--- config.mk ---
export PLATFORM = asap7
export DESIGN_NAME = sa_sequencer_flat
export DESIGN_NICKNAME = d
export VERILOG_FILES = /design/src/rtl/sa_pkg.sv /design/src/rtl/sa_sequencer_if.sv /design/src/rtl/sa_skew_gen.sv /design/src/rtl/sa_sequencer.sv /design/src/flat_wrapper.sv
export SDC_FILE = /design/constraint.sdc
export NUM_CORES = 1
export LEC_CHECK = 0
export ABC_AREA = 1
export BUFFER_PORTS_ARGS = -buffer_cell BUFx2_ASAP7_75t_R
export CORE_MARGIN = 1
export CORE_UTILIZATION = 30
export CORNER = BC
export DETAILED_ROUTE_END_ITERATION = 8
export PLACE_DENSITY_LB_ADDON = 0.1
export SETUP_SLACK_MARGIN = 15.0
export SLEW_MARGIN = 5
export SYNTH_ARGS = -nofsm -noshare
export SYNTH_HDL_FRONTEND = slang
export SYNTH_SLANG_ARGS = --single-unit
--- constraint.sdc ---
# times in ps, capacitances in fF
create_clock -name clk -period 537 [get_ports clk]
set_clock_uncertainty 15 [all_clocks]
set_input_delay 107.4 -clock clk [delete_from_list [all_inputs] [get_ports clk]]
set_output_delay 107.4 -clock clk [all_outputs]
set_load 1 [all_outputs]
--- src/rtl/sa_pkg.sv ---
`default_nettype none
// ============================================================================
// Module   : sa_pkg
// Purpose  : Shared states and array dimensions for the systolic-array sequencer.
// Revision : 1.0
// ============================================================================
package sa_pkg;

    typedef enum logic [2:0] {
        IDLE  = 3'd0,
        LOAD  = 3'd1,
        FEED  = 3'd2,
        DRAIN = 3'd3,
        DONE  = 3'd4
    } state_e;

    localparam int ROW_NUM_DEF     = 4;
    localparam int BUFFER_SIZE_DEF = 4;

    localparam int FEED_CYC  = BUFFER_SIZE_DEF + ROW_NUM_DEF - 1;
    localparam int DRAIN_CYC = 2 * ROW_NUM_DEF - 1;

    // Lets parameterised instances derive the same phase lengths.
    function automatic int feed_cyc(input int rows, input int bsz);
        return bsz + rows - 1;
    endfunction

    function automatic int drain_cyc(input int rows);
        return 2 * rows - 1;
    endfunction

endpackage
`default_nettype wire

--- src/rtl/sa_sequencer_if.sv ---
`default_nettype none
// ============================================================================
// Module   : sa_sequencer_if
// Purpose  : Word-pair load handshake plus buffer/PE steering for the sequencer.
// Revision : 1.0
// ============================================================================
interface sa_sequencer_if
    import sa_pkg::*;
#(
    parameter int ROW_NUM = ROW_NUM_DEF
);
    logic               start;
    logic               data_valid;
    logic               read_data;
    logic [ROW_NUM-1:0] in_valid_A;
    logic [ROW_NUM-1:0] in_valid_B;
    logic [ROW_NUM-1:0] mux_select;
    logic               pe_clear;
    logic               busy;
    logic               done;

    modport master (
        output start, data_valid,
        input  read_data, in_valid_A, in_valid_B, mux_select, pe_clear, busy, done
    );

    modport slave (
        input  start, data_valid,
        output read_data, in_valid_A, in_valid_B, mux_select, pe_clear, busy, done
    );
endinterface
`default_nettype wire

--- src/rtl/sa_skew_gen.sv ---
`default_nettype none
// ============================================================================
// Module   : sa_skew_gen
// Purpose  : Registered diagonal skew decode of feed step t into mux_select.
// Revision : 1.0
// ============================================================================
module sa_skew_gen
    import sa_pkg::*;
#(
    parameter int ROW_NUM     = ROW_NUM_DEF,
    parameter int BUFFER_SIZE = BUFFER_SIZE_DEF,
    parameter int T_W         = 4
) (
    input  wire logic               clk,
    input  wire logic               rst_n,
    input  wire logic               en,
    input  wire logic [T_W-1:0]     t,
    output logic      [ROW_NUM-1:0] mux_select
);
    logic [ROW_NUM-1:0] mux_select_d;
    logic [ROW_NUM-1:0] mux_select_q;

    // Row r sees its buffer during steps r .. r+BUFFER_SIZE-1.
    for (genvar r = 0; r < ROW_NUM; r++) begin : g_row
        always_comb begin
            mux_select_d[r] = en && (32'(t) >= r) && (32'(t) < r + BUFFER_SIZE);
        end
    end

    always_ff @(posedge clk or negedge rst_n) begin
        if (!rst_n) begin
            mux_select_q <= '0;
        end else begin
            mux_select_q <= mux_select_d;
        end
    end

    assign mux_select = mux_select_q;

endmodule
`default_nettype wire

--- src/rtl/sa_sequencer.sv ---
`default_nettype none
// ============================================================================
// Module   : sa_sequencer
// Purpose  : Load / skewed feed / drain controller for the 4x4 systolic array.
// Revision : 1.0
// ============================================================================
module sa_sequencer
    import sa_pkg::*;
#(
    parameter int ROW_NUM     = ROW_NUM_DEF,
    parameter int BUFFER_SIZE = BUFFER_SIZE_DEF,
    parameter int CNT_W       = $clog2(ROW_NUM * BUFFER_SIZE + 1)
) (
    input wire logic         clk,
    input wire logic         rst_n,
    sa_sequencer_if.slave    bus
);
    localparam int TOTAL   = ROW_NUM * BUFFER_SIZE;
    localparam int N_FEED  = feed_cyc(ROW_NUM, BUFFER_SIZE);
    localparam int N_DRAIN = drain_cyc(ROW_NUM);
    localparam int PH_MAX  = (N_FEED > N_DRAIN) ? N_FEED : N_DRAIN;
    localparam int PH_W    = $clog2(PH_MAX + 1);
    localparam int RW      = (ROW_NUM > 1) ? $clog2(ROW_NUM) : 1;
    localparam int COL_W   = (BUFFER_SIZE > 1) ? $clog2(BUFFER_SIZE) : 1;

    state_e             state_d,    state_q;
    logic [CNT_W-1:0]   word_cnt_d, word_cnt_q;
    logic [RW-1:0]      row_cnt_d,  row_cnt_q;
    logic [COL_W-1:0]   col_cnt_d,  col_cnt_q;
    logic [PH_W-1:0]    ph_cnt_d,   ph_cnt_q;
    logic               pe_clear_d, pe_clear_q;
    logic               accept_w;
    logic               feed_en_w;
    logic [ROW_NUM-1:0] strobe_w;

    always_comb begin
        state_d    = state_q;
        word_cnt_d = word_cnt_q;
        row_cnt_d  = row_cnt_q;
        col_cnt_d  = col_cnt_q;
        ph_cnt_d   = ph_cnt_q;
        pe_clear_d = 1'b0;
        accept_w   = 1'b0;
        feed_en_w  = 1'b0;
        case (state_q)
            IDLE: begin
                if (bus.start) begin
                    state_d    = LOAD;
                    pe_clear_d = 1'b1;
                    word_cnt_d = '0;
                    row_cnt_d  = '0;
                    col_cnt_d  = '0;
                    ph_cnt_d   = '0;
                end
            end
            LOAD: begin
                accept_w = bus.data_valid;
                if (accept_w) begin
                    word_cnt_d = word_cnt_q + CNT_W'(1);
                    if (col_cnt_q == COL_W'(BUFFER_SIZE - 1)) begin
                        col_cnt_d = '0;
                        row_cnt_d = row_cnt_q + RW'(1);
                    end else begin
                        col_cnt_d = col_cnt_q + COL_W'(1);
                    end
                    if (word_cnt_q == CNT_W'(TOTAL - 1)) begin
                        state_d   = FEED;
                        ph_cnt_d  = '0;
                        feed_en_w = 1'b1;
                    end
                end
            end
            FEED: begin
                // feed_en_w/ph_cnt_d describe the next cycle so the skew register lines up.
                if (ph_cnt_q == PH_W'(N_FEED - 1)) begin
                    state_d  = DRAIN;
                    ph_cnt_d = '0;
                end else begin
                    ph_cnt_d  = ph_cnt_q + PH_W'(1);
                    feed_en_w = 1'b1;
                end
            end
            DRAIN: begin
                if (ph_cnt_q == PH_W'(N_DRAIN - 1)) begin
                    state_d  = DONE;
                    ph_cnt_d = '0;
                end else begin
                    ph_cnt_d = ph_cnt_q + PH_W'(1);
                end
            end
            DONE:    state_d = IDLE;
            default: state_d = IDLE;
        endcase
    end

    always_comb begin
        strobe_w = '0;
        for (int r = 0; r < ROW_NUM; r++) begin
            strobe_w[r] = accept_w && (row_cnt_q == RW'(r));
        end
    end

    always_ff @(posedge clk or negedge rst_n) begin
        if (!rst_n) begin
            state_q    <= IDLE;
            word_cnt_q <= '0;
            row_cnt_q  <= '0;
            col_cnt_q  <= '0;
            ph_cnt_q   <= '0;
            pe_clear_q <= 1'b0;
        end else begin
            state_q    <= state_d;
            word_cnt_q <= word_cnt_d;
            row_cnt_q  <= row_cnt_d;
            col_cnt_q  <= col_cnt_d;
            ph_cnt_q   <= ph_cnt_d;
            pe_clear_q <= pe_clear_d;
        end
    end

    sa_skew_gen #(
        .ROW_NUM     (ROW_NUM),
        .BUFFER_SIZE (BUFFER_SIZE),
        .T_W         (PH_W)
    ) u_skew (
        .clk        (clk),
        .rst_n      (rst_n),
        .en         (feed_en_w),
        .t          (ph_cnt_d),
        .mux_select (bus.mux_select)
    );

    assign bus.read_data  = (state_q == LOAD);
    assign bus.in_valid_A = strobe_w;
    assign bus.in_valid_B = strobe_w;
    assign bus.pe_clear   = pe_clear_q;
    assign bus.busy       = (state_q != IDLE);
    assign bus.done       = (state_q == DONE);

endmodule
`default_nettype wire

--- src/flat_wrapper.sv ---
// flat-port wrapper written by rule: the top's interface ports become plain ports
module sa_sequencer_flat import sa_pkg::*;
#(
    parameter int ROW_NUM     = ROW_NUM_DEF,
    parameter int BUFFER_SIZE = BUFFER_SIZE_DEF,
    parameter int CNT_W       = $clog2(ROW_NUM * BUFFER_SIZE + 1)
)
  (clk, rst_n, bus_start, bus_data_valid, bus_read_data, bus_in_valid_A, bus_in_valid_B, bus_mux_select, bus_pe_clear, bus_busy, bus_done);
  sa_sequencer_if #(.ROW_NUM(ROW_NUM)) bus_i ();
  input wire logic clk;
  input wire logic rst_n;
  input wire logic [$bits(bus_i.start)-1:0] bus_start;
  input wire logic [$bits(bus_i.data_valid)-1:0] bus_data_valid;
  output wire logic [$bits(bus_i.read_data)-1:0] bus_read_data;
  output wire logic [$bits(bus_i.in_valid_A)-1:0] bus_in_valid_A;
  output wire logic [$bits(bus_i.in_valid_B)-1:0] bus_in_valid_B;
  output wire logic [$bits(bus_i.mux_select)-1:0] bus_mux_select;
  output wire logic [$bits(bus_i.pe_clear)-1:0] bus_pe_clear;
  output wire logic [$bits(bus_i.busy)-1:0] bus_busy;
  output wire logic [$bits(bus_i.done)-1:0] bus_done;
  assign bus_i.start = bus_start;
  assign bus_i.data_valid = bus_data_valid;
  assign bus_read_data = bus_i.read_data;
  assign bus_in_valid_A = bus_i.in_valid_A;
  assign bus_in_valid_B = bus_i.in_valid_B;
  assign bus_mux_select = bus_i.mux_select;
  assign bus_pe_clear = bus_i.pe_clear;
  assign bus_busy = bus_i.busy;
  assign bus_done = bus_i.done;
  sa_sequencer #(.ROW_NUM(ROW_NUM), .BUFFER_SIZE(BUFFER_SIZE), .CNT_W(CNT_W)) u_core (.clk(clk), .rst_n(rst_n), .bus(bus_i));
endmodule
--- asap7_excerpts/config.mk ---
# Excerpt of asap7/config.mk
# The design's config.mk overrides what is set with ?=.
export DONT_USE_CELLS          = *x1p*_ASAP7* *xp*_ASAP7*
export DONT_USE_CELLS          += SDF* ICG*
export MIN_ROUTING_LAYER       ?= M2
export MIN_CLK_ROUTING_LAYER   ?= M4
export MAX_ROUTING_LAYER       ?= M7
--- asap7_excerpts/tech.lef ---
# Excerpt of asap7/lef/asap7_tech_1x_201209.lef
LAYER M1
  TYPE ROUTING ;
  DIRECTION VERTICAL ;
  PITCH 0.036 ;
  WIDTH 0.018 ;
END M1
LAYER M2
  TYPE ROUTING ;
  DIRECTION HORIZONTAL ;
  WIDTH 0.018 ;
  PITCH 0.045 0.036 ;
END M2
LAYER M3
  TYPE ROUTING ;
  DIRECTION VERTICAL ;
  PITCH 0.036 ;
  WIDTH 0.018 ;
END M3
LAYER M4
  TYPE ROUTING ;
  DIRECTION HORIZONTAL ;
  PITCH 0.048 ;
  WIDTH 0.024 ;
END M4
LAYER M5
  TYPE ROUTING ;
  DIRECTION VERTICAL ;
  PITCH 0.048 ;
  WIDTH 0.024 ;
END M5
LAYER M6
  TYPE ROUTING ;
  DIRECTION HORIZONTAL ;
  PITCH 0.064 ;
  WIDTH 0.032 ;
END M6
LAYER M7
  TYPE ROUTING ;
  DIRECTION VERTICAL ;
  PITCH 0.064 ;
  WIDTH 0.032 ;
  TYPE ROUTING ;
  DIRECTION VERTICAL ;
END M7
# Excerpt of asap7/lef/asap7sc7p5t_28_R_1x_220121a.lef
SITE asap7sc7p5t
  CLASS CORE ;
  SIZE 0.054 BY 0.270 ;
END asap7sc7p5t
--- asap7_excerpts/setRC.tcl ---
# Excerpt of asap7/setRC.tcl
# kohm/um and fF/um, for estimates until the routed wires are extracted.
set_layer_rc -layer M2 -resistance 4.62311E-02 -capacitance 1.84542E-01
set_layer_rc -layer M3 -resistance 3.63251E-02 -capacitance 1.53955E-01
set_layer_rc -layer M4 -resistance 2.03083E-02 -capacitance 1.89434E-01
set_layer_rc -layer M5 -resistance 1.93005E-02 -capacitance 1.71593E-01
set_layer_rc -layer M6 -resistance 1.18619E-02 -capacitance 1.76146E-01
set_layer_rc -layer M7 -resistance 1.25311E-02 -capacitance 1.47030E-01
set_wire_rc -signal -resistance 3.23151E-02 -capacitance 1.73323E-01
set_wire_rc -clock -resistance 5.13971E-02 -capacitance 1.44549E-01
--- asap7_excerpts/cells.lib ---
/* Parts of the Liberty data used for synthesis and timing (excerpt, values as in the source).
   Cells: for some kinds of gate, the type with the most total area after synthesis of the first
   run. Some cells of the worst setup path after layout of the first run are included. Delay tables
   are given for some arcs of that path, cut to the rows and columns near its slews and loads.
   Further tables are examples, with their first few index points only. All files have the units and
   conditions of the first. Other cells, attributes and tables are omitted. */
/* asap7/lib/NLDM/asap7sc7p5t_AO_RVT_FF_nldm_211120.lib.gz */
library (asap7sc7p5t_AO_RVT_FF_nldm_211120) {
  delay_model : table_lookup;
  capacitive_load_unit (1,ff);
  leakage_power_unit : "1pW";
  time_unit : "1ps";
  voltage_unit : "1V";
  input_threshold_pct_fall : 50;
  input_threshold_pct_rise : 50;
  nom_temperature : 0;
  nom_voltage : 0.77;
  output_threshold_pct_fall : 50;
  output_threshold_pct_rise : 50;
  slew_lower_threshold_pct_fall : 10;
  slew_lower_threshold_pct_rise : 10;
  slew_upper_threshold_pct_fall : 90;
  slew_upper_threshold_pct_rise : 90;
  operating_conditions (PVT_0P77V_0C) {
    process : 1;
    temperature : 0;
    voltage : 0.77;
  }
  cell (AOI21x1_ASAP7_75t_R) {
    area : 0.11664;
    leakage_power () {
      value : 80.7926;
    }
    pin (Y) {
      direction : output;
      function : "(!A1 * !B) + (!A2 * !B)";
      max_capacitance : 23.04;
    }
    pin (A1) {
      direction : input;
      capacitance : 1.23979;
    }
    pin (A2) {
      direction : input;
      capacitance : 1.08977;
    }
    pin (B) {
      direction : input;
      capacitance : 1.24162;
    }
  }
}
/* asap7/lib/NLDM/asap7sc7p5t_INVBUF_RVT_FF_nldm_220122.lib.gz */
library (asap7sc7p5t_INVBUF_RVT_FF_nldm_211120) {
  lu_table_template (delay_template_7x7_x1) {
    variable_1 : input_net_transition;
    variable_2 : total_output_net_capacitance;
  }
  cell (BUFx2_ASAP7_75t_R) {
    area : 0.0729;
    pin (Y) {
      direction : output;
      function : "A";
      max_capacitance : 92.16;
      timing () {
        related_pin : "A";
        timing_sense : positive_unate;
        timing_type : combinational;
        cell_rise (delay_template_7x7_x1) {
          index_1 ("10, 20, 40");
          index_2 ("1.44, 2.88, 5.76");
          values ( \
            "14.375, 16.6819, 20.7855", \
            "17.1077, 19.4002, 23.4934", \
            "20.8177, 23.184, 27.2907" \
          );
        }
      }
    }
    pin (A) {
      direction : input;
      capacitance : 0.577042;
    }
  }
  cell (INVx1_ASAP7_75t_R) {
    area : 0.04374;
    leakage_power () {
      value : 32.6162;
    }
    pin (Y) {
      direction : output;
      function : "!A";
      max_capacitance : 46.08;
    }
    pin (A) {
      direction : input;
      capacitance : 0.683716;
    }
  }
  cell (INVx5_ASAP7_75t_R) {
    area : 0.10206;
    pin (Y) {
      direction : output;
      function : "!A";
      max_capacitance : 184.32;
      timing () {
        related_pin : "A";
        timing_sense : negative_unate;
        timing_type : combinational;
        cell_rise (delay_template_7x7_x1) {
          index_1 ("20, 40, 80");
          index_2 ("2.88, 5.76");
          values ( \
            "7.76345, 10.3755", \
            "10.2751, 13.7184", \
            "13.8298, 18.3732" \
          );
        }
      }
    }
    pin (A) {
      direction : input;
      capacitance : 3.22842;
    }
  }
}
/* asap7/lib/NLDM/asap7sc7p5t_SIMPLE_RVT_FF_nldm_211120.lib.gz */
library (asap7sc7p5t_SIMPLE_RVT_FF_nldm_250407) {
  lu_table_template (delay_template_7x7) {
    variable_1 : input_net_transition;
    variable_2 : total_output_net_capacitance;
  }
  cell (AND3x1_ASAP7_75t_R) {
    area : 0.08748;
    pin (Y) {
      direction : output;
      function : "(A * B * C)";
      max_capacitance : 46.08;
      timing () {
        related_pin : "A";
        timing_sense : positive_unate;
        timing_type : combinational;
        cell_rise (delay_template_7x7) {
          index_1 ("10, 20, 40");
          index_2 ("1.44, 2.88");
          values ( \
            "19.9042, 24.3472", \
            "22.4517, 26.9087", \
            "25.891, 30.4629" \
          );
        }
      }
    }
    pin (A) {
      direction : input;
      capacitance : 0.653322;
    }
    pin (B) {
      direction : input;
      capacitance : 0.612447;
    }
    pin (C) {
      direction : input;
      capacitance : 0.645417;
    }
  }
  cell (NAND2x1_ASAP7_75t_R) {
    area : 0.08748;
    cell_leakage_power : 73.0228;
    leakage_power () {
      value : 73.0228;
    }
    pin (Y) {
      direction : output;
      function : "(!A) + (!B)";
      max_capacitance : 46.08;
    }
    pin (A) {
      direction : input;
      capacitance : 1.07898;
    }
    pin (B) {
      direction : input;
      capacitance : 1.08055;
    }
  }
  cell (NAND3x1_ASAP7_75t_R) {
    area : 0.16038;
    pin (Y) {
      direction : output;
      function : "(!A) + (!B) + (!C)";
      max_capacitance : 46.08;
      timing () {
        related_pin : "A";
        timing_sense : negative_unate;
        timing_type : combinational;
        cell_fall (delay_template_7x7) {
          index_1 ("20, 40, 80");
          index_2 ("5.76, 11.52");
          values ( \
            "19.8334, 31.2223", \
            "24.8583, 37.1182", \
            "31.1551, 47.0153" \
          );
        }
      }
    }
    pin (A) {
      direction : input;
      capacitance : 1.42068;
    }
    pin (B) {
      direction : input;
      capacitance : 1.38196;
    }
    pin (C) {
      direction : input;
      capacitance : 1.33341;
    }
  }
}
/* asap7/lib/NLDM/asap7sc7p5t_SEQ_RVT_FF_nldm_220123.lib */
library (asap7sc7p5t_SEQ_RVT_FF_nldm_220123) {
  lu_table_template (delay_template_7x7) {
    variable_1 : input_net_transition;
    variable_2 : total_output_net_capacitance;
  }
  power_lut_template (passive_power_template_7x1) {
    variable_1 : input_transition_time;
  }
  cell (DFFASRHQNx1_ASAP7_75t_R) {
    area : 0.37908;
    leakage_power () {
      value : 190.671;
    }
    pin (QN) {
      direction : output;
      function : "IQN";
      max_capacitance : 46.08;
      timing () {
        related_pin : "CLK";
        timing_sense : non_unate;
        timing_type : rising_edge;
        cell_fall (delay_template_7x7) {
          index_1 ("10, 20, 40");
          index_2 ("5.76, 11.52");
          values ( \
            "57.9249, 73.4601", \
            "60.73, 76.2625", \
            "64.8754, 80.4174" \
          );
        }
      }
    }
    pin (CLK) {
      direction : input;
      capacitance : 0.503152;
      internal_power () {
        when : "(!D * !RESETN * !SETN * !QN)";
        rise_power (passive_power_template_7x1) {
          index_1 ("5, 10");
          values ( \
            "0.3345, 0.32966" \
          );
        }
      }
    }
    pin (D) {
      direction : input;
      capacitance : 0.623429;
    }
    pin (RESETN) {
      direction : input;
      capacitance : 0.802909;
    }
    pin (SETN) {
      direction : input;
      capacitance : 1.16446;
    }
    ff (IQN,IQNN) {
      clear : "!SETN";
      clocked_on : "CLK";
      next_state : "!D";
      preset : "!RESETN";
    }
  }
}
Use of the excerpt's cells after synthesis of the first run
Instances and area: DFFASRHQNx1 (number 20, total area 7.582 um^2); INVx1 (number 28, total area 1.225 um^2); AOI21x1 (number 10, total area 1.166 um^2); NAND2x1 (number 12, total area 1.050 um^2); AND3x1 (number 7, total area 0.612 um^2); NAND3x1 (number 3, total area 0.481 um^2); BUFx2 (number 4, total area 0.292 um^2); INVx5 (number 1, total area 0.102 um^2); types not in the excerpt (20) (number 55, total area 6.051 um^2); total (number 140, total area 18.560 um^2).

Cell delays on the worst setup path of the routed design of the first run
Extracted parasitics: loads include the wires, and delays are computed at the effective capacitance, not at the whole load.

Path type: register to output. Launch clock arrival: 35.2 ps.

Arc by arc: DFFASRHQNx1 (timing arc CLK->QN, transitions rise->fall, wire delay to the input 0.0 ps, input slew 26.6 ps, load 10.41 fF, arc delay 74.0 ps, arrival at the output 109.1 ps); INVx5 (timing arc A->Y, transitions fall->rise, wire delay to the input 1.0 ps, input slew 66.4 ps, load 5.56 fF, arc delay 16.4 ps, arrival at the output 126.5 ps); NAND3x1 (timing arc A->Y, transitions rise->fall, wire delay to the input 0.3 ps, input slew 20.6 ps, load 6.01 fF, arc delay 20.1 ps, arrival at the output 146.9 ps); NOR2x2 (timing arc B->Y, transitions fall->rise, wire delay to the input 1.1 ps, input slew 38.4 ps, load 7.81 fF, arc delay 23.7 ps, arrival at the output 171.7 ps); AND3x1 (timing arc A->Y, transitions rise->rise, wire delay to the input 0.8 ps, input slew 33.7 ps, load 1.44 fF, arc delay 24.8 ps, arrival at the output 197.2 ps); BUFx2 (timing arc A->Y, transitions rise->rise, wire delay to the input 0.1 ps, input slew 13.8 ps, load 1.22 fF, arc delay 15.0 ps, arrival at the output 212.3 ps).

Data arrival time: 212.4 ps. Data required time: 414.6 ps. Slack: 202.2 ps.

==> results of run 1 <==
[report_power, final]
part           internal (mW)  total, mW  switching, mW
Sequential            0.0860      0.116         0.0297
Clock                0.00869     0.0275         0.0188
Combinational         0.0875      0.218          0.131
Total                  0.182      0.361          0.179
[layer usage]
metal | GRT usage (%) | up-vias
M1 | - | 483
M2 | 8.32 | 655
M3 | 7.97 | 39
M4 | 1.24 | 20
M5 | 1.98 | 0
M6 | 0 | 0
M7 | 0 | -
[worst max-delay path: stages (launching register included)]
cell                     delay (ps)
DFFASRHQNx1_ASAP7_75t_R          74
INVx5_ASAP7_75t_R                16
NAND3x1_ASAP7_75t_R              20
NOR2x2_ASAP7_75t_R               24
AND3x1_ASAP7_75t_R               25
BUFx2_ASAP7_75t_R                15
[registers in the layout (all words and copies together) (netlist names)]
| register | cells |
|---|---|
| u_core.bus.pe_clear | 1 |
| u_core.col_cnt_q | 2 |
| u_core.ph_cnt_q | 3 |
| u_core.row_cnt_q | 2 |
| u_core.state_q | 3 |
| u_core.u_skew.mux_select | 4 |
| u_core.word_cnt_q | 5 |
[Yosys cell counts (2+ instances only)]
cell,instances,share of area [%]
NOR2x2_ASAP7_75t_R,3,2.4
AND3x1_ASAP7_75t_R,7,3.3
NOR3x1_ASAP7_75t_R,4,3.5
OA21x2_ASAP7_75t_R,5,2.7
AOI21x1_ASAP7_75t_R,10,6.3
NAND2x1_ASAP7_75t_R,12,5.7
AND2x2_ASAP7_75t_R,4,1.9
DFFASRHQNx1_ASAP7_75t_R,20,41
NOR2x1_ASAP7_75t_R,11,5.2
OAI21x1_ASAP7_75t_R,5,3.1
INVx1_ASAP7_75t_R,28,6.6
BUFx2_ASAP7_75t_R,4,1.6
AO22x1_ASAP7_75t_R,2,1.4
BUFx6f_ASAP7_75t_R,3,2.4
NAND3x1_ASAP7_75t_R,3,2.6
AO21x1_ASAP7_75t_R,7,3.3
[cell usage in the layout (no fill, tap or decap), drive strengths merged]
cell type	synthesis	final
AND5	1	1
AND4	1	1
OAI22	1	1
XOR2	1	1
DFFASRHQN	20	20
AND3	8	8
NOR2	14	14
OA21	5	5
BUF	8	22
AO21	7	7
AO22	2	2
OA211	1	1
OAI21	5	5
NOR3	4	4
TIEHI	1	20
INV	30	31
NAND3	3	3
AOI21	10	10
AND2	5	5
NAND2	13	13
[cell families (layout without fill, tap and decap cells)]
logic type             after synthesis  count (layout)  synth area share [%]
AO/OA/AOI/OAI                       31              31                  18.3
XOR/XNOR                             1               1                 0.864
buffers and inverters               38              53                  11.9
flip-flops                          20              20                  40.8
other                                1              20                 0.236
AND/OR/NAND/NOR                     49              49                  27.8
[layout make-up]
class                           instances  area (sq um)  area share (%)
Timing Repair Buffer                   19          1.39            6.33
Tie cell                               20         0.875            4.00
Multi-Input combinational cell         81          8.72            39.8
Inverter                               30          1.40            6.40
Clock inverter                          1        0.0729           0.333
Tap cell                               56          1.63            7.46
Clock buffer                            3         0.219           0.999
Sequential cell                        20          7.58            34.6
[how the worst max path moves through the flow]
| stage | slack [ps] | to | startpoint |
|---|---|---|---|
| 2_1_floorplan | 243 | bus_in_valid_B[0] | bus_data_valid |
| 3_3_place_gp | 224 | bus_in_valid_B[0] | bus_data_valid |
| 3_5_place_dp | 222 | bus_in_valid_B[1] | bus_data_valid |
| 4_1_cts | 200 | bus_in_valid_B[1] | u_core.state_q[0] |
| 5_1_grt | 192 | bus_in_valid_A[0] | u_core.state_q[0] |
| 6_report | 202 | bus_in_valid_B[1] | u_core.state_q[0] |
==> summary.json, run 1 <==
{
  "status": {
    "outcome": "complete, no violations"
  },
  "finish": {
    "final_net_count": 179,
    "layout.filler_cells": 311,
    "stdcell_area_sq_um": 21.9,
    "post-route-util_pct": 37.0,
    "syn2layout_area_growth_pct": 17.9,
    "finalNonFillerCells": 230,
    "fraction_of_layout_instances_using_a_drive_strength_above_1_pct": 24.7,
    "antenna-diode-count": 0
  },
  "floorplan": {
    "rows": 28,
    "top_level_ports": 20,
    "core_region_area_sq_um": 59.2,
    "die_width_microns": 9.87,
    "chipHeight_microns": 9.87,
    "effective_utilization_at_floorplan_pct": 31.4,
    "die-area_sq_um": 97.3
  },
  "power": {
    "p_total_mw": 0.361,
    "power-per-cell-area_nw_per_um2": 16500,
    "p_leak_nw": 9.73,
    "max-vdd-ir-drop_uv": 2020
  },
  "grt": {
    "grt_max_degree": 21,
    "grt_pass1_vias": 1161,
    "grt.overflow.total": 0,
    "global_route_wire_length_before_repair_microns": 497,
    "globalRouteTotalUtil_pct": 3.99
  },
  "clock_tree": {
    "cts_buffers": 3,
    "clock_latency_ps": 35,
    "deepest_level_of_the_cts_h_tree": 1,
    "cts_sinks": 20,
    "tritoncts": "built",
    "clk_path_buf_depth": 2,
    "clk_transition_reported_paths_ps": 27,
    "count_of_buffers_added_by_post_cts_timing_repair_for_setup": 0,
    "post_cts.resized_instances": 0,
    "clk_root_buffer_cell": "BUFx2_ASAP7_75t_R",
    "cts_hold_buffers": 0
  },
  "detailed_routing": {
    "detail_route.wl_per_cell_microns": 1.32,
    "dr.first_iter.drc_count": 23,
    "finalWirelength_microns": 303,
    "vias": 1197,
    "drt-vias-per-instance": 5.20,
    "highest_layer": "M5",
    "detail-route-antenna-nets": 0,
    "m4_wirelength_from_detailed_routing_microns": 18,
    "drc": 0,
    "wirelength_m2_microns": 122,
    "detail_route_m3_wl_microns": 148,
    "dr.pass1.iters": 3
  },
  "synth": {
    "netlist-cell-type-count": 28,
    "synth-seq-area-share_pct": 40.8,
    "synthCells": 140,
    "ys_async_sr_fraction_pct": 100,
    "syn-mean-instance-area_sq_um": 0.133,
    "synth.ff_latch_count": 20,
    "yosys_warnings": 1,
    "mappedNetlistArea_sq_um": 18.6,
    "postSynth.topFlopCell": "DFFASRHQNx1_ASAP7_75t_R"
  },
  "timing": {
    "maxSlewHeadroom_pct": 77.2,
    "finalCriticalPeriod_ps": 335,
    "finalSetupTns_ps": 0,
    "max_slew.worst_pin.slew_ps": 73.0,
    "unrepaired_setup_endpoints_after_global_routing": "false",
    "hold_violations_final": 0,
    "max_freq_mhz": 2990,
    "finalCritPeriodShare_pct": 62.4,
    "fin_worst_hold_slack_ps": 30.5,
    "setup_viol_count_final": 0,
    "final-max-slew-violation-count": 0,
    "post-route-worst-setup-slack_ps": 202
  },
  "setup_path": {
    "timing.critical_path.from_type": "flip-flop",
    "reg2reg_to": "u_core.word_cnt_q[2]",
    "crit_type": "reg -> out",
    "crit-reg2reg-launch": "u_core.state_q[0]",
    "timing.critical_path.required_ps": 415,
    "crit_arrival_ps": 212,
    "timing.reg2reg.worst_path_depth": 8,
    "cp-end-kind": "output pin",
    "critical_path.max_fanout": 8,
    "r2r_setup_slk_ps": 295
  },
  "placed_design": {
    "placer_s_final_routability_congestion_estimate": 0.501,
    "dp_hpwl_microns": 243,
    "placement.cell_area_sq_um": 21.6,
    "placement.io_buffers": 19,
    "placement.setup.worst_slack_ps": 222,
    "placed_cells": 226
  },
  "flow_run": {
    "maxCapViolCount": 0
  },
  "min_path": {
    "hp-start": "u_core.word_cnt_q[3]",
    "hold_depth": 1,
    "whs_endpoint": "u_core.word_cnt_q[3]",
    "worstHoldPathType": "reg -> reg"
  }
}
Note: power is estimated with default switching activity, not from simulation.
==> inputs of run 2 (changes only) <==
--- a/config.mk
+++ b/config.mk
@@ -5,7 +5,7 @@
 export SDC_FILE = /design/constraint.sdc
 export NUM_CORES = 1
 export LEC_CHECK = 0
-export ABC_AREA = 1
+export ABC_AREA = 0
 export BUFFER_PORTS_ARGS = -buffer_cell BUFx2_ASAP7_75t_R
 export CORE_MARGIN = 1
 export CORE_UTILIZATION = 30
==> constraint.sdc (replaced) <==
# times in ps, capacitances in fF
create_clock -name clk -period 320 [get_ports clk]
set_clock_uncertainty 15 [all_clocks]
set_input_delay 64 -clock clk [delete_from_list [all_inputs] [get_ports clk]]
set_output_delay 64 -clock clk [all_outputs]
set_load 1 [all_outputs]
==> summary.json, run 2 <==
{
  "timing": {
    "final-max-slew-violation-count": 0,
    "hold_violations_final": 0,
    "maxSlewHeadroom_pct": 74.3,
    "finalCriticalPeriod_ps": 293,
    "finalCritPeriodShare_pct": 91.6,
    "max_freq_mhz": 3410,
    "max_slew.worst_pin.slew_ps": 82.2,
    "setup_viol_count_final": 0,
    "finalSetupTns_ps": 0,
    "unrepaired_setup_endpoints_after_global_routing": "false"
  },
  "finish": {
    "most-common-layout-cells": "INVx1_ASAP7_75t_R, BUFx2_ASAP7_75t_R, DFFASRHQNx1_ASAP7_75t_R, TIEHIx1_ASAP7_75t_R, AND3x1_ASAP7_75t_R",
    "layout.filler_cells": 321,
    "largest_register_ff_count": 5,
    "fraction_of_layout_instances_using_a_drive_strength_above_1_pct": 28.5,
    "syn2layout_area_growth_pct": 18.3,
    "antenna-diode-count": 0,
    "final_net_count": 170,
    "largest-register": "u_core.word_cnt_q",
    "post-route-util_pct": 36.6
  },
  "floorplan": {
    "rows": 28,
    "top_level_ports": 20,
    "core_region_area_sq_um": 58.4,
    "die_width_microns": 9.76,
    "chipHeight_microns": 9.76,
    "die-area_sq_um": 95.2,
    "effective_utilization_at_floorplan_pct": 30.9
  },
  "setup_path": {
    "crit_type": "reg -> out",
    "critical_path.max_fanout": 12,
    "cp-end-kind": "output pin",
    "timing.critical_path.from_type": "flip-flop",
    "crit-reg2reg-launch": "u_core.state_q[2]",
    "timing.critical_path.required_ps": 241,
    "timing.reg2reg.worst_path_depth": 5,
    "critical_path_origin": "u_core.state_q[2]",
    "crit_arrival_ps": 214
  },
  "clock_tree": {
    "cts_hold_buffers": 0,
    "cts_buffers": 3,
    "count_of_buffers_added_by_post_cts_timing_repair_for_setup": 0,
    "cts_sinks": 20,
    "tritoncts": "built",
    "post_cts.resized_instances": 0,
    "clk_root_buffer_cell": "BUFx2_ASAP7_75t_R",
    "clock_latency_ps": 35,
    "clk_path_buf_depth": 2,
    "clk_transition_reported_paths_ps": 28,
    "deepest_level_of_the_cts_h_tree": 1
  },
  "synth": {
    "synthCells": 134,
    "yosys_warnings": 1,
    "synth_largest_type_area_fraction_pct": 42.0,
    "synth.largest_area_cell": "DFFASRHQNx1_ASAP7_75t_R",
    "synth-seq-area-share_pct": 42.0,
    "synth.ff_latch_count": 20,
    "synth_area_leaders": "DFFASRHQNx1_ASAP7_75t_R, AND3x1_ASAP7_75t_R, INVx1_ASAP7_75t_R, NAND2x1_ASAP7_75t_R, OR3x1_ASAP7_75t_R",
    "mappedNetlistArea_sq_um": 18.1,
    "netlist-cell-type-count": 35,
    "yosysMostFrequentCell": "INVx1_ASAP7_75t_R",
    "ys_async_sr_fraction_pct": 100,
    "syn-mean-instance-area_sq_um": 0.135,
    "synth_top_cells_by_count": "INVx1_ASAP7_75t_R, DFFASRHQNx1_ASAP7_75t_R, AND3x1_ASAP7_75t_R",
    "postSynth.topFlopCell": "DFFASRHQNx1_ASAP7_75t_R"
  },
  "detailed_routing": {
    "dr.pass1.iters": 3,
    "drt-vias-per-instance": 5.89,
    "detail_route.wl_per_cell_microns": 1.52,
    "finalWirelength_microns": 337,
    "drc": 0,
    "detail-route-antenna-nets": 0,
    "vias": 1301,
    "dr.first_iter.drc_count": 33
  },
  "grt": {
    "globalRouteTotalUtil_pct": 4.34,
    "grt_max_degree": 21,
    "grt_pass1_vias": 1122,
    "grt.overflow.total": 0,
    "global_route_wire_length_before_repair_microns": 535
  },
  "flow_run": {
    "maxCapViolCount": 0
  },
  "power": {
    "p_leak_nw": 9.60,
    "max-vdd-ir-drop_uv": 3190,
    "power-per-cell-area_nw_per_um2": 23900
  },
  "placed_design": {
    "dp_hpwl_microns": 245,
    "placement.io_buffers": 19,
    "placer_s_final_routability_congestion_estimate": 0.528
  },
  "min_path": {
    "worstHoldPathType": "in -> async"
  },
  "status": {
    "outcome": "complete, no violations"
  }
}
[run 2: cell types whose count changed after synthesis, moves of 3 or more]
cell | before | now
NOR2x1_ASAP7_75t_R | 11 | 2
NAND2x1_ASAP7_75t_R | 12 | 8
BUFx2_ASAP7_75t_R | 4 | 7
INVx1_ASAP7_75t_R | 28 | 22
AND3x1_ASAP7_75t_R | 7 | 14
OR3x1_ASAP7_75t_R | 0 | 7
AOI21x1_ASAP7_75t_R | 10 | 3
NOR3x1_ASAP7_75t_R | 4 | 0
[run 2: path summary, 6_finish.rpt]
| check | to | slack, ps |
|---|---|---|
| worst max register to register | u_core.word_cnt_q[3] | 88 |
| worst max-delay path | bus_in_valid_B[3] | 27 |
| worst min register to register | u_core.col_cnt_q[1] | 34 |
| min in group clk | u_core.col_cnt_q[1] | 34 |
| worst min-delay path | u_core.bus.pe_clear | 18 |
| max in group asynchronous | u_core.state_q[0] | 255 |
[run 2: critical path, cell delays in order (launching register included)]
cell and delay (ps):
DFFASRHQNx1_ASAP7_75t_R 79, NAND2x2_ASAP7_75t_R 18, OR3x2_ASAP7_75t_R 36, OR3x1_ASAP7_75t_R 23, INVx1_ASAP7_75t_R 8, BUFx2_ASAP7_75t_R 14
[run 2: per-layer routing]
| layer | wire, microns | track usage (%) |
|---|---|---|
| M2 | 139 | 9.79 |
| M3 | 166 | 8.48 |
| M4 | 19 | 1.31 |
| M5 | 10 | 1.50 |
| M6 | 0 | 0 |
| M7 | 0 | 0 |
[run 2: area by class of cell]
type	count	area [sq um]	share of cell area [%]
Multi-Input combinational cell	78	8.37	39.2
Sequential cell	20	7.58	35.5
Tap cell	56	1.63	7.65
Timing Repair Buffer	20	1.47	6.90
Inverter	23	1.02	4.78
Tie cell	20	0.875	4.10
Clock buffer	4	0.394	1.84
[run 2: per-stage QoR]
| step | area, sq um | instances | setup WS, ps | power [mW] | hold slack [ps] |
|---|---|---|---|---|---|
| 6_report | 21.3 | 221 | 26.8 | 0.509 | 18.1 |
| 5_1_grt | 21.3 | 221 | 17.5 | 0.530 | 18.4 |
| 4_1_cts | 21.3 | 221 | 26.1 | 0.512 | 18.9 |
| 3_5_place_dp | 21.0 | 217 | 68.9 | 0.455 | 33.6 |
| 3_3_place_gp | 21.0 | 217 | 70.8 | 0.455 | 32.7 |
| 2_1_floorplan | 18.9 | 153 | 96.7 | 0.429 | 31.5 |
[run 2: power by group]
group	switching, mW	internal [mW]
registers	0.0513	0.125
clock network	0.0308	0.0268
logic	0.144	0.131
[run 2: logic make-up after synthesis]
logic type / after synthesis / share of synthesized area [%]
flip-flops: 20 / 42.0
XOR/XNOR: 2 / 1.78
AND/OR/NAND/NOR: 47 / 25.4
buffers and inverters: 35 / 11.4
AO/OA/AOI/OAI: 29 / 19.2
other: 1 / 0.242
==> inputs of run 3 (changes only) <==
==> constraint.sdc (replaced) <==
# times in ps, capacitances in fF
create_clock -name clk -period 320 [get_ports clk]
set_clock_uncertainty 15 [all_clocks]
set_input_delay 32 -clock clk [delete_from_list [all_inputs] [get_ports clk]]
set_output_delay 32 -clock clk [all_outputs]
set_load 1 [all_outputs]
==> summary.json, run 3 (synthesis results as in run 2) <==
{
  "setup_path": {
    "critical_path.max_fanout": 12,
    "critical_path_cell_list": "NAND2x2 -> OR3x2 -> OR3x1 -> INVx1 -> BUFx2",
    "crit_buf_inv": 2,
    "timing.critical_path.required_ps": 273,
    "slowest_delay_ps": 78,
    "crit_arrival_ps": 213,
    "timing.critical_path.from_type": "flip-flop",
    "crit_type": "reg -> out",
    "timing.critical_path.depth": 5,
    "kind_of_cell_with_the_highest_combined_delay_on_the_critical_path": "flip-flops",
    "cp-end-kind": "output pin",
    "timing.reg2reg.worst_path_depth": 5,
    "cpMaxStageDelayCell": "DFFASRHQNx1_ASAP7_75t_R"
  },
  "clock_tree": {
    "deepest_level_of_the_cts_h_tree": 1,
    "tritoncts": "built",
    "clk_root_buffer_cell": "BUFx2_ASAP7_75t_R",
    "clock_latency_ps": 35,
    "clk_transition_reported_paths_ps": 26,
    "cts_sinks": 20,
    "cts_buffers": 3,
    "post_cts.resized_instances": 0,
    "clk_path_buf_depth": 2
  },
  "power": {
    "internal-power_mw": 0.280,
    "power.combinational.fraction_pct": 52.3,
    "sw_frac_of_total_pct": 44.5,
    "power-per-cell-area_nw_per_um2": 23500,
    "sequentialPowerShare_pct": 36.5,
    "max-vdd-ir-drop_uv": 3060,
    "p_leak_nw": 9.67,
    "power.switching_mw": 0.225,
    "relative_contribution_of_the_clock_network_to_total_power_pct": 11.3
  },
  "detailed_routing": {
    "detail_route_m3_wl_microns": 160,
    "m4_wirelength_from_detailed_routing_microns": 14,
    "detail_route.wl_per_cell_microns": 1.51,
    "drt-vias-per-instance": 5.56,
    "wirelength_m2_microns": 147,
    "dr.first_iter.drc_count": 32,
    "detail-route-antenna-nets": 0,
    "vias": 1239,
    "drc": 0,
    "finalWirelength_microns": 336,
    "dr.pass1.iters": 2
  },
  "floorplan": {
    "die-area_sq_um": 95.2,
    "rows": 28,
    "top_level_ports": 20,
    "die_width_microns": 9.76,
    "chipHeight_microns": 9.76,
    "effective_utilization_at_floorplan_pct": 30.9,
    "core_region_area_sq_um": 58.4
  },
  "grt": {
    "grt.overflow.total": 0,
    "grt_pass1_vias": 1198,
    "global_route_wire_length_before_repair_microns": 571,
    "grt_max_degree": 13,
    "globalRouteTotalUtil_pct": 4.62
  },
  "finish": {
    "syn2layout_area_growth_pct": 19.0,
    "largest_register_ff_count": 5,
    "layout.filler_cells": 329,
    "antenna-diode-count": 0,
    "final_net_count": 172,
    "most_frequent_standard_cell_in_the_layout_excluding_fill_and_tap_cells": "BUFx2_ASAP7_75t_R",
    "finalNonFillerCells": 223,
    "largest-register": "u_core.word_cnt_q",
    "most-common-layout-cells": "BUFx2_ASAP7_75t_R, INVx1_ASAP7_75t_R, DFFASRHQNx1_ASAP7_75t_R, TIEHIx1_ASAP7_75t_R, AND3x1_ASAP7_75t_R",
    "stdcell_area_sq_um": 21.5,
    "fraction_of_layout_instances_using_a_drive_strength_above_1_pct": 29.3
  },
  "timing": {
    "finalCritPeriodShare_pct": 81.2,
    "hold_violations_final": 0,
    "max_freq_mhz": 3850,
    "unrepaired_setup_endpoints_after_global_routing": "false",
    "setup_viol_count_final": 0,
    "max_slew.worst_pin.slew_ps": 81.2,
    "maxSlewHeadroom_pct": 74.6,
    "final-max-slew-violation-count": 0,
    "finalCriticalPeriod_ps": 260,
    "finalSetupTns_ps": 0
  },
  "placed_design": {
    "placer_s_final_routability_congestion_estimate": 0.527,
    "placement.cell_area_sq_um": 20.9,
    "dp_hpwl_microns": 249,
    "placed_cells": 216,
    "placement.io_buffers": 19
  },
  "flow_run": {
    "maxCapViolCount": 0
  },
  "status": {
    "outcome": "complete, no violations"
  },
  "min_path": {
    "worstHoldPathType": "in -> async"
  }
}
run 3: metrics by stage:
step / hold slack [ps] / util [%] / worst slack [ps] / power [mW]
CTS: 2.10 / 36.8 / 58.4 / 0.510
floorplan: 0.0965 / - / 115 / 0.429
finish: 2.56 / 36.8 / 60.0 / 0.505
global route: 2.34 / 36.8 / 49.1 / 0.531
detailed placement: 28.0 / 35.7 / 91.0 / 0.452
global placement: 28.1 / 35.7 / 93.2 / 0.452
run 3: area by class of cell:
cell class	instances	area (sq um)	area share [%]
multi-input cells	78	8.37	39.0
repair buffers	22	1.60	7.47
well taps	56	1.63	7.60
flip-flops and latches	20	7.58	35.3
inverters	23	1.02	4.75
clock buffers	4	0.394	1.83
tie cells	20	0.875	4.07
run 3: final timing paths:
path	from	endpoint	slack, ps
worst max-delay path	u_core.state_q[2]	bus_in_valid_A[3]	60
worst min-delay path	rst_n	u_core.word_cnt_q[0]	3
worst max register to register	u_core.state_q[2]	u_core.word_cnt_q[3]	89
worst min register to register	u_core.col_cnt_q[1]	u_core.col_cnt_q[1]	34
max in group asynchronous	rst_n	u_core.ph_cnt_q[0]	245
min in group clk	bus_data_valid	u_core.u_skew.mux_select[0]	15
run 3: per-layer routing:
metal	share of wire [%]	GRT usage, %
M6	0	0
M4	4.2	1.35
M2	44	10.7
M7	0	0
M5	3.9	1.76
M3	48	8.77
run 3: power by group through the flow:
stage          registers, mW  clock network (mW)  logic, mW
4_1_cts                0.185              0.0587      0.267
3_3_place_gp           0.187                   0      0.265
2_1_floorplan          0.154                   0      0.275
3_5_place_dp           0.187                   0      0.265
5_1_grt                0.189              0.0621      0.280
6_report               0.184              0.0568      0.264
run 3: tightest hold or removal path, stage by stage:
cell and delay (ps):
BUFx2_ASAP7_75t_R 10, BUFx2_ASAP7_75t_R 11, BUFx2_ASAP7_75t_R 22
run 3: repair_timing:
| item | CTS | global route |
|---|---|---|
| setup buffers | 0 | 0 |
| hold buffers | 3 | 0 |
| endpoints found under the hold margin | 20 | 0 |
